`src/rtl/pipeline_hazard_ctrl_pkg.sv`:
```
// Shared encodings for the RV32I hazard controller: forwarding selects,
// handshake FSM states and the register-write "none" mode.
package pipeline_hazard_ctrl_pkg;

    typedef enum logic [1:0] {
        ST_RSTFLUSH = 2'd0,
        ST_IDLE     = 2'd1,
        ST_WAIT     = 2'd2
    } hz_state_e;

    localparam logic [1:0] FWD_REG = 2'b00;
    localparam logic [1:0] FWD_WB  = 2'b01;
    localparam logic [1:0] FWD_MEM = 2'b10;

    localparam logic [2:0] NOREGWRITE = 3'b000;

    // MEM result wins over WB because it is the younger write to the same register.
    function automatic logic [1:0] fwd_sel(
        input logic [4:0] rs,
        input logic       used,
        input logic [4:0] rd_m,
        input logic [2:0] rw_m,
        input logic [4:0] rd_w,
        input logic [2:0] rw_w
    );
        logic [1:0] sel;
        sel = FWD_REG;
        if (used && (rw_m != NOREGWRITE) && (rd_m != 5'd0) && (rd_m == rs))
            sel = FWD_MEM;
        else if (used && (rw_w != NOREGWRITE) && (rd_w != 5'd0) && (rd_w == rs))
            sel = FWD_WB;
        return sel;
    endfunction

endpackage

```
`src/rtl/dmem_handshake_fsm.sv`:
```
// Post-reset flush sequencing and the data-memory request/ack handshake,
// including the access timeout and the sticky error flag.
module dmem_handshake_fsm
    import pipeline_hazard_ctrl_pkg::*;
#(
    parameter int RST_FLUSH_CYCLES = 2,
    parameter int MEM_TIMEOUT      = 64
) (
    input  logic clk_i,
    input  logic rst_i,
    input  logic mem_m_i,
    input  logic ack_i,
    output logic flush_all_o,
    output logic mem_stall_o,
    output logic dmem_req_o,
    output logic mem_err_o
);

    hz_state_e  state_q;
    logic [3:0] flush_cnt_q;
    logic [7:0] tmo_cnt_q;
    logic       mem_err_q;
    logic       tmo_last;

    assign tmo_last = (tmo_cnt_q == 8'(MEM_TIMEOUT - 1));

    always_ff @(posedge clk_i or posedge rst_i) begin
        if (rst_i) begin
            state_q     <= ST_RSTFLUSH;
            flush_cnt_q <= 4'(RST_FLUSH_CYCLES);
            tmo_cnt_q   <= 8'd0;
            mem_err_q   <= 1'b0;
        end else begin
            case (state_q)
                ST_RSTFLUSH: begin
                    if (flush_cnt_q <= 4'd1)
                        state_q <= ST_IDLE;
                    else
                        flush_cnt_q <= flush_cnt_q - 4'd1;
                end
                ST_IDLE: begin
                    if (mem_m_i && !ack_i) begin
                        state_q   <= ST_WAIT;
                        tmo_cnt_q <= 8'd0;
                    end
                end
                ST_WAIT: begin
                    if (ack_i) begin
                        state_q <= ST_IDLE;
                    end else if (tmo_last) begin
                        state_q   <= ST_IDLE;
                        mem_err_q <= 1'b1;
                    end else begin
                        tmo_cnt_q <= tmo_cnt_q + 8'd1;
                    end
                end
                default: state_q <= ST_IDLE;
            endcase
        end
    end

    // The first un-acked cycle in IDLE must already hold the pipe, otherwise the
    // access would leave MEM before the memory answers. On timeout the stall is
    // released so the abandoned access moves on.
    always_comb begin
        flush_all_o = (state_q == ST_RSTFLUSH);
        dmem_req_o  = ((state_q == ST_IDLE) && mem_m_i) || (state_q == ST_WAIT);
        mem_stall_o = ((state_q == ST_IDLE) && mem_m_i && !ack_i) ||
                      ((state_q == ST_WAIT) && !ack_i && !tmo_last);
    end

    assign mem_err_o = mem_err_q;

endmodule

```
`src/rtl/pipeline_hazard_ctrl.sv`:
```
// Hazard controller for the 5-stage RV32I pipe: forwarding selects, load-use
// and control-transfer hazards, memory-wait stalls and a stall-cycle counter.
module pipeline_hazard_ctrl
    import pipeline_hazard_ctrl_pkg::*;
#(
    parameter int RST_FLUSH_CYCLES = 2,
    parameter int MEM_TIMEOUT      = 64,
    parameter int CNT_W            = 32
) (
    input  logic             CPU_CLK,
    input  logic             CPU_RST,
    input  logic [4:0]       Rs1D,
    input  logic [4:0]       Rs2D,
    input  logic [1:0]       RegReadD,
    input  logic             JalD,
    input  logic [4:0]       Rs1E,
    input  logic [4:0]       Rs2E,
    input  logic [4:0]       RdE,
    input  logic [1:0]       RegReadE,
    input  logic             MemToRegE,
    input  logic             BranchE,
    input  logic             JalrE,
    input  logic [4:0]       RdM,
    input  logic [2:0]       RegWriteM,
    input  logic             MemToRegM,
    input  logic [3:0]       MemWriteM,
    input  logic [4:0]       RdW,
    input  logic [2:0]       RegWriteW,
    input  logic             DMemAck,
    output logic             DMemReq,
    output logic             StallF,
    output logic             StallD,
    output logic             StallE,
    output logic             StallM,
    output logic             StallW,
    output logic             FlushF,
    output logic             FlushD,
    output logic             FlushE,
    output logic             FlushM,
    output logic             FlushW,
    output logic [1:0]       Forward1E,
    output logic [1:0]       Forward2E,
    output logic             MemErr,
    output logic [CNT_W-1:0] StallCycles
);

    logic             mem_m;
    logic             flush_all;
    logic             mem_stall;
    logic             load_use;
    logic             ctrl_e;
    logic [CNT_W-1:0] stall_cnt_q;
    logic [CNT_W-1:0] stall_cnt_d;

    assign mem_m = MemToRegM || (MemWriteM != 4'd0);

    dmem_handshake_fsm #(
        .RST_FLUSH_CYCLES (RST_FLUSH_CYCLES),
        .MEM_TIMEOUT      (MEM_TIMEOUT)
    ) u_dmem_fsm (
        .clk_i       (CPU_CLK),
        .rst_i       (CPU_RST),
        .mem_m_i     (mem_m),
        .ack_i       (DMemAck),
        .flush_all_o (flush_all),
        .mem_stall_o (mem_stall),
        .dmem_req_o  (DMemReq),
        .mem_err_o   (MemErr)
    );

    assign Forward1E = fwd_sel(Rs1E, RegReadE[1], RdM, RegWriteM, RdW, RegWriteW);
    assign Forward2E = fwd_sel(Rs2E, RegReadE[0], RdM, RegWriteM, RdW, RegWriteW);

    assign load_use = MemToRegE && (RdE != 5'd0) &&
                      (((RdE == Rs1D) && RegReadD[1]) || ((RdE == Rs2D) && RegReadD[0]));
    assign ctrl_e   = BranchE || JalrE;

    // A frozen EX must keep its branch, so a memory stall masks every D/E action.
    always_comb begin
        StallF = 1'b0;
        StallD = 1'b0;
        StallE = 1'b0;
        StallM = 1'b0;
        StallW = 1'b0;
        FlushF = 1'b0;
        FlushD = 1'b0;
        FlushE = 1'b0;
        FlushM = 1'b0;
        FlushW = 1'b0;
        if (flush_all) begin
            FlushF = 1'b1;
            FlushD = 1'b1;
            FlushE = 1'b1;
            FlushM = 1'b1;
            FlushW = 1'b1;
        end else if (mem_stall) begin
            StallF = 1'b1;
            StallD = 1'b1;
            StallE = 1'b1;
            StallM = 1'b1;
            FlushW = 1'b1;
        end else if (ctrl_e) begin
            FlushD = 1'b1;
            FlushE = 1'b1;
        end else begin
            FlushD = JalD;
            if (load_use) begin
                StallF = 1'b1;
                StallD = 1'b1;
                FlushE = 1'b1;
            end
        end
    end

    always_comb begin
        stall_cnt_d = stall_cnt_q;
        if (StallF && (stall_cnt_q != {CNT_W{1'b1}}))
            stall_cnt_d = stall_cnt_q + {{(CNT_W-1){1'b0}}, 1'b1};
    end

    always_ff @(posedge CPU_CLK or posedge CPU_RST) begin
        if (CPU_RST)
            stall_cnt_q <= '0;
        else
            stall_cnt_q <= stall_cnt_d;
    end

    assign StallCycles = stall_cnt_q;

endmodule

```
`config.mk`:
```
export PLATFORM = ihp-sg13g2
export DESIGN_NAME = pipeline_hazard_ctrl
export DESIGN_NICKNAME = d
export VERILOG_FILES = /design/src/rtl/pipeline_hazard_ctrl_pkg.sv /design/src/rtl/dmem_handshake_fsm.sv /design/src/rtl/pipeline_hazard_ctrl.sv
export SDC_FILE = /design/constraint.sdc
export NUM_CORES = 1
export LEC_CHECK = 0
export BUFFER_PORTS_ARGS = -buffer_cell sg13g2_buf_2
export CAP_MARGIN = 25
export CORE_AREA = 22 22 153 156
export DETAILED_ROUTE_END_ITERATION = 10
export DIE_AREA = 0 0 175 178
export HOLD_SLACK_MARGIN = 0.1
export PLACE_DENSITY_LB_ADDON = 0.08
export REMOVE_ABC_BUFFERS = 1
export SYNTH_ARGS = -nofsm -noshare
export SYNTH_HDL_FRONTEND = slang
export SYNTH_SLANG_ARGS = --single-unit
export TNS_END_PERCENT = 50
```
`constraint.sdc`:
```
create_clock -name CPU_CLK -period 1.95 [get_ports CPU_CLK]
set_input_delay 0.39 -clock CPU_CLK [delete_from_list [all_inputs] [get_ports CPU_CLK]]
set_output_delay 0.39 -clock CPU_CLK [all_outputs]
set_load 0.05 [all_outputs]
```
==> metrics.md, run 1 <==
| Metric | Value |
|---|---|
| Period utilisation layout | 92.7% |
| Reg2reg start | StallCycles[2]$_DFFE_PP0P_ |
| Placed insts | roughly 400 |
| Final setup fails | 0 |
| Sw Share | 30.2% |
| Max-fanout violation count | 0 |
| DPL Wire Length | 9.60 mm |
| Area of the multi-input gates | 2480 um2 |
| # port buffers | 103 |
| DRC Markers | 0 |
| Syn Std Cell Area | about 5000 um2 |
| Post-route antenna net violation count | 0 |
| Yosys cell types | 33 |
| CTS H-tree lvls | 3 |
| DR pass1 iterations | 4 |
| Largest net degree at the start of global routing | 9 |
| DIE AREA | 31200 um2 |
| Number of global-route vias before repair | 2601 |
| FP Rows | 35 |
| Initial detailed-routing violation count | a little under 100 |
| Layout cell share with drive strength beyond 1 | around 29% |
| Yosys reg bits | 47 |
| Clk sink count | 47 |
| CORE AREA | 17300 um2 |
| CP Launch Type | register |
| Cell Count, Final, Fillers Out | 419 |
| Pleak | 719 nW |
| Synth Area per Inst | approximately 17 um2 |
| Cells after Synth | 295 |
| Hold buffers post-CTS | 0 |
| Sw Pwr | 0.808 mW |
| Part of the power in registers | between 50% and 60% |
| RSZ-0062 raised after global routing | true |
| Cell Int Power | between 1.5 and 2 mW |
| Slew margin rel. | 84.6% |
| Via count | 2337 |
| Clock power frac | between 10% and 20% |
| GRT Total Usage | 5.10% |
| Combinational power share | between 30% and 40% |
| Avg WL per Cell | 27.4 um |
| Final WL | approximately 12 mm |
| Crit path arrival time | between 1 and 1.5 ns |
| Worst setup EP type | primary output |
| Launch point of the worst path | u_dmem_fsm.tmo_cnt_q[1]$_DFFE_PP0P_ |
| First-pass GRT wire length | 17.5 mm |
| Gr ovfl total | 0 |
| Worst-Margin Slew | slightly below 0.4 ns |
| P per Cell Area | 437 nW/um2 |
| Hold path startpoint | u_dmem_fsm.flush_cnt_q[0]$_DFFE_PP0P_ |
| Status | completed |
| Clock Tree Buf Depth | 2 |
| Post-route setup slack | 0.143 ns |
| Die width | 175 um |
| Final hold violation count | 0 |
| Max cap viols | 0 |
| Io pins | 105 |
| Crit path max fanout | 6 |
| CTS tree | done |
| Slew Limit Fails | 0 |
| Die extent in y | roughly 180 um |
| Peak supply drop | 3.17 mV |
| Global placer's final weighted congestion | between 0.5 and 0.6 |
| Final min period | around 1.8 ns |
| Register area | 2300 um2 |
| Antenna violations before repair | 0 |
| Worst Setup Path Type | register to primary output |
| Yosys warnings | 1 |
| Worst EP required | 1.56 ns |
| Fillcell total | about 1200 |
| Setup Skew | slightly below 0.005 ns |
| Pre-CTS setup slack | 0.0921 ns |
| Clk root buf | buf_4 |
| Via density | 5.58 |
| Layout net count | around 480 |
| Area Growth Syn to Fin | 21.1% |
| Primary FF master, synth | dfrbpq_1 |
| Ant. Diodes | 0 |
| Clk Latency, worst-skew pair | 0.23 ns |
| Seq/Total Area, Yosys | about 46% |
| Fmax | 553 MHz |
| Tightest Hold Check Type | register to register |
| Worst-path clk slew | 0.04 ns |
| Initial Util | 29.2% |
| Number of well taps | 0 |
| Total CTS buffers | 9 |
-- layout by cell type (no fill, tap or decap), types with 10 or more instances in the layout --
cell type / Yosys / final
xor2_1: 27 / 27
nor4_1: 10 / 10
nor2_1: 14 / 14
buf_2: 1 / 108
buf_1: 6 / 18
inv_1: 12 / 12
buf_4: 2 / 10
and2_1: 13 / 13
nand4_1: 16 / 16
nand2_1: 21 / 21
nand3_1: 24 / 24
xnor2_1: 34 / 34
dfrbpq_1: 47 / 47
o21ai_1: 18 / 18
-- worst max-delay path: stages (launching register included) --
cell      delay [ns]
dfrbpq_1        0.24
and4_2          0.24
nand4_1         0.16
a22oi_1         0.10
buf_2           0.11
o21ai_1         0.14
buf_2           0.20
-- power by group through the flow --
stage | Combinational (mW) | Sequential (mW) | Clock, mW
after floorplan | 0.411 | 1.59 | 0
after global placement | 0.815 | 1.50 | 0
after detailed placement | 0.814 | 1.51 | 0
after CTS | 0.815 | 1.49 | 0.398
after global routing | 0.873 | 1.49 | 0.432
final | 0.808 | 1.49 | 0.380
-- sequential cells by signal, indices dropped and copies added, names as in the netlist --
register,cells
StallCycles,32
u_dmem_fsm.tmo_cnt_q,8
u_dmem_fsm.flush_cnt_q,4
u_dmem_fsm.state_q,2
u_dmem_fsm.mem_err_o,1
-- area by class of cell --
class | count | area share, %
inverters | 12 | 1.10
repair buffers | 127 | 18.4
clock buffers | 9 | 2.14
tie cells | 1 | 0.119
clock inverters | 1 | 0.0890
flip-flops and latches | 47 | 37.7
multi-input cells | 222 | 40.5
-- repair_timing --
item / CTS / global route
gates resized for setup: 0 / 2
setup endpoints to repair: 0 / 5
setup buffers: 0 / 2
-- synth_stat cells (2+ instances only) --
master    count  area [um2]
nand4_1      16         174
nor2b_1       2        18.1
a21o_1        2        25.4
and4_1        6        87.1
o21ai_1      18         163
buf_8         3        70.8
and2_1       13         118
nand2_1      21         152
xor2_1       27         392
xnor2_1      34         494
mux2_1        4        72.6
nor4_1       10         109
nand3_1      24         218
or4_1         4        58.1
buf_4         2        29.0
a22oi_1       2        21.7
nand2b_1      4        36.3
a21oi_1       5        45.4
nor2_1       14         102
inv_1        12        65.3
dfrbpq_1     47        2300
nor3_1        7        63.5
buf_1         6        43.5
nor4_2        2        43.5
or2_1         2        18.1
-- stage by stage --
stage                     utilization, %  TNS (ns)  area (um2)  hold slack, ns  total power [mW]
after floorplan                        -    -29.62        4850           0.257              2.00
after global placement              34.5         0        5960           0.273              2.32
after detailed placement            34.5         0        5960           0.274              2.32
after CTS                           35.3         0        6090           0.287              2.70
after global routing                35.4  -0.00827        6110           0.294              2.80
final                               35.4         0        6110           0.280              2.67
-- final timing paths --
path                       slack (ns)  cells after the start                                    end
setup / recovery                 0.14                      6                                 StallF
hold / removal                   0.28                      1  u_dmem_fsm.flush_cnt_q[0]$_DFFE_PP0P_
setup reg to reg                 0.38                      7             StallCycles[3]$_DFFE_PP0P_
hold reg to reg                  0.28                      1  u_dmem_fsm.flush_cnt_q[0]$_DFFE_PP0P_
max in group asynchronous        1.00                      4            StallCycles[19]$_DFFE_PP0P_
min in group asynchronous        0.52                      2             StallCycles[3]$_DFFE_PP0P_
-- metal layers --
layer	global-route usage [%]	vias to the layer above	wire length, um
Metal4	0.0298	0	89
Metal5	0	-	0
Metal1	-	1303	-
Metal3	8.27	19	5180
Metal2	12.6	1015	6230
-- cell families after synthesis --
group | synth area share [%]
AND/OR/NAND/NOR | 25.0
XOR/XNOR | 17.5
flip-flops | 45.6
AO/OA/AOI/OAI | 5.07
buffers and inverters | 5.21
multiplexers | 1.44
other | 0.144
(Power assumes the default switching activity.)
==> run 2: changes to the inputs <==
==> constraint.sdc (replaced) <==
create_clock -name CPU_CLK -period 1.6 [get_ports CPU_CLK]
set_input_delay 0.32 -clock CPU_CLK [delete_from_list [all_inputs] [get_ports CPU_CLK]]
set_output_delay 0.32 -clock CPU_CLK [all_outputs]
set_load 0.05 [all_outputs]
==> run 2 against run 1 <==
  * The run now ends with negative setup slack unresolved
  * Die area unchanged
  * Sequential power increased by 20%
  * Combinational power rose by 65%
  * Register-to-register slack got worse by 0.27 ns
  * Critical path type unchanged
  * Critical endpoint is now StallD
==> metrics.md, run 2 (synthesized netlist as in run 1, its figures left out) <==
| Metric | Value |
|---|---|
| Clk Latency, worst-skew pair | 0.24 ns (was 0.23 ns) |
| Final setup fails | 3 (was 0) |
| Period utilisation layout | 101% |
| Fillcell total | 1112 (was 1152) |
| DR pass1 iterations | 4 (unchanged) |
| Post-route setup slack | -0.00923 ns (was 0.143 ns) |
| Failing checks | negative setup slack |
| Initial detailed-routing violation count | 59 (was 99) |
| Largest register FFs | 32 (unchanged) |
| Setup tns final | -0.0214 ns (was 0 ns) |
| Slew margin rel. | 84.9% (was 84.6%) |
| Initial Util | 29.2% (unchanged) |
| Ant. Diodes | 0 (unchanged) |
| Number of global-route vias before repair | 2684 (was 2601) |
| Final WL | 11.6 mm (was 11.5 mm) |
| R2r setup slk | 0.11 ns (was 0.38 ns) |
| WP buf/inv | 3 (was 2) |
| Setup Skew | 0.0101 ns (was 0.00480 ns) |
| Crit path max fanout | 6 (unchanged) |
| Via density | 5.53 (was 5.58) |
| Clk root buf | buf_4 (unchanged) |
| First-pass GRT wire length | 18.0 mm (was 17.5 mm) |
| Worst Setup Path Type | register to primary output (unchanged) |
| CTS H-tree lvls | 3 (unchanged) |
| FF-to-FF path depth | 11 (was 7) |
| Die width | 175 um (unchanged) |
| Die extent in y | 178 um (unchanged) |
| Largest net degree at the start of global routing | 9 (unchanged) |
| DRC Markers | 0 (unchanged) |
| Io pins | 105 (unchanged) |
| Final min period | around 1.6 ns |
| CORE AREA | 17300 um2 (unchanged) |
| Gr ovfl total | 0 (unchanged) |
| Hold Slack | 0.280 ns (about the same) |
| Worst-path clk slew | 0.05 ns (was 0.04 ns) |
| Clk sink count | 47 (unchanged) |
| Launch point of the worst path | u_dmem_fsm.tmo_cnt_q[3]$_DFFE_PP0P_ (was u_dmem_fsm.tmo_cnt_q[1]$_DFFE_PP0P_) |
| Layout net count | 505 (was 477) |
| Hold buffers post-CTS | 0 (unchanged) |
| Antenna violations before repair | 0 (unchanged) |
| Area Growth Syn to Fin | 30.1% (was 21.1%) |
| CTS tree | done (unchanged) |
| CP Launch Type | register (unchanged) |
| P per Cell Area | 548 nW/um2 (was 437 nW/um2) |
| Worst setup EP type | primary output (unchanged) |
| Cells along the critical path | and4_2, nand4_1, a22oi_1, buf_2, o21ai_1, buf_8, buf_16 (was and4_2, nand4_1, a22oi_1, buf_2, o21ai_1, buf_2) |
| Crit-path max cell delay | 0.19 ns (was 0.24 ns) |
| Crit path arrival time | 1.29 ns (was 1.42 ns) |
| Cell count of the worst hold path | 1 (unchanged) |
| Hold Path End | u_dmem_fsm.flush_cnt_q[0]$_DFFE_PP0P_ (unchanged) |
| Worst EP required | 1.28 ns (was 1.56 ns) |
| Via count | 2473 (was 2337) |
| Most frequent cells in the layout | 105 x buf_2, 45 x dfrbpq_1, 36 x buf_1, 34 x xnor2_1, 27 x xor2_1 (was 108 x buf_2, 47 x dfrbpq_1, 34 x xnor2_1, 27 x xor2_1, 24 x nand3_1) |
| CP delay by family, top | simple AND/OR/NAND/NOR gates (unchanged) |
| Pre-CTS setup slack | -0.0406 ns (was 0.0921 ns) |
| Layout cell share with drive strength beyond 1 | 30.9% (was 29.4%) |
| DPL Wire Length | 9.32 mm (was 9.60 mm) |
| Status | complete, but fails checks (was completed) |
| Clock Tree Buf Depth | 2 (unchanged) |
| Fmax | 621 MHz |
| Pleak | 704 nW (was 719 nW) |
| DIE AREA | 31200 um2 (unchanged) |
| Slew Limit Fails | 0 (unchanged) |
| FP Rows | 35 (unchanged) |
| Hold path startpoint | u_dmem_fsm.flush_cnt_q[0]$_DFFE_PP0P_ (unchanged) |
| Global placer's final weighted congestion | 0.597 (was 0.594) |
| Final hold violation count | 0 (unchanged) |
| Worst-Margin Slew | 0.379 ns (was 0.387 ns) |
| Avg WL per Cell | 25.9 um (was 27.4 um) |
| RSZ-0062 raised after global routing | true (unchanged) |
| # port buffers | 103 (unchanged) |
| Tightest Hold Check Type | register to register (unchanged) |
| GRT Total Usage | 5.19% (was 5.10%) |
| Peak supply drop | 3.73 mV (was 3.17 mV) |
| Most common cell after layout, fill and taps aside | buf_2 (unchanged) |
| Reg2reg start | u_dmem_fsm.tmo_cnt_q[3]$_DFFE_PP0P_ (was StallCycles[2]$_DFFE_PP0P_) |
| Post-route antenna net violation count | 0 (unchanged) |
| Worst r2r dst | StallCycles[28]$_DFFE_PP0P_ (was StallCycles[3]$_DFFE_PP0P_) |
| Max cap viols | 0 (unchanged) |
| Slowest stage cell, crit path | dfrbpq_2 (was dfrbpq_1) |
| Number of well taps | 0 (unchanged) |
| Levels on crit path | 7 (was 6) |
| Max-fanout violation count | 0 (unchanged) |
| Total CTS buffers | 9 (unchanged) |
## run 2: changes by cell type in the layout (fill, tap and decap cells not counted), sizes merged
cell  before  now
buf      136  164
## run 2: what timing repair did
item | 4_1_cts | 5_1_grt
pin swaps | 5 | 3
setup buffers | 11 | 9
cloned | 0 | 0
setup endpoints to repair | 7 | 41
resized for setup | 10 | 18
## run 2: report_power, final
group          switching, mW  internal, mW  total [mW]
Sequential            0.0506          1.74        1.79
Combinational          0.739         0.588        1.33
Clock                  0.271         0.209       0.481
Total                   1.06          2.54        3.60
## run 2: metal layers
metal	track usage [%]	vias up	wire [um]
Metal5	0	-	0
Metal2	13.1	1097	6390
Metal4	0	0	63
Metal3	8.28	15	5120
Metal1	-	1361	-
## run 2: worst max-delay path by stage
stage / slack, ns / to
after floorplan: -1.31 / StallCycles[30]$_DFFE_PP0P_
after global placement: -0.04 / StallCycles[27]$_DFFE_PP0P_
after detailed placement: -0.04 / StallCycles[16]$_DFFE_PP0P_
after CTS: 0.002 / FlushD
after global routing: -0.13 / FlushE
final: -0.009 / StallD
## run 2: per-stage QoR
| stage | cells | instance area [um2] | total power, mW | util (%) |
|---|---|---|---|---|
| global route | 447 | 6570 | 3.77 | 38.0 |
| detailed placement | 421 | 6110 | 2.90 | 35.4 |
| global placement | 421 | 6110 | 2.90 | 35.4 |
| finish | 447 | 6570 | 3.60 | 38.0 |
| floorplan | 282 | 4850 | 2.44 | - |
| CTS | 441 | 6380 | 3.47 | 36.9 |
## run 2: worst reg2reg max path: stages (launching register included)
cell	delay, ns
dfrbpq_2	0.19
and4_2	0.19
nand4_1	0.16
a22oi_1	0.12
buf_2	0.13
o21ai_1	0.08
buf_8	0.11
buf_1	0.09
buf_8	0.08
buf_2	0.08
nand4_1	0.06
xnor2_1	0.09
## run 2: area by class of cell
| cell class | instances | area (um2) | area share, % |
|---|---|---|---|
| multi-input cells | 222 | 2480 | 37.8 |
| flip-flops and latches | 47 | 2310 | 35.1 |
| repair buffers | 155 | 1560 | 23.8 |
| clock buffers | 9 | 131 | 1.99 |
| inverters | 12 | 72.6 | 1.10 |
| tie cells | 1 | 7.26 | 0.110 |
| clock inverters | 1 | 5.44 | 0.0829 |
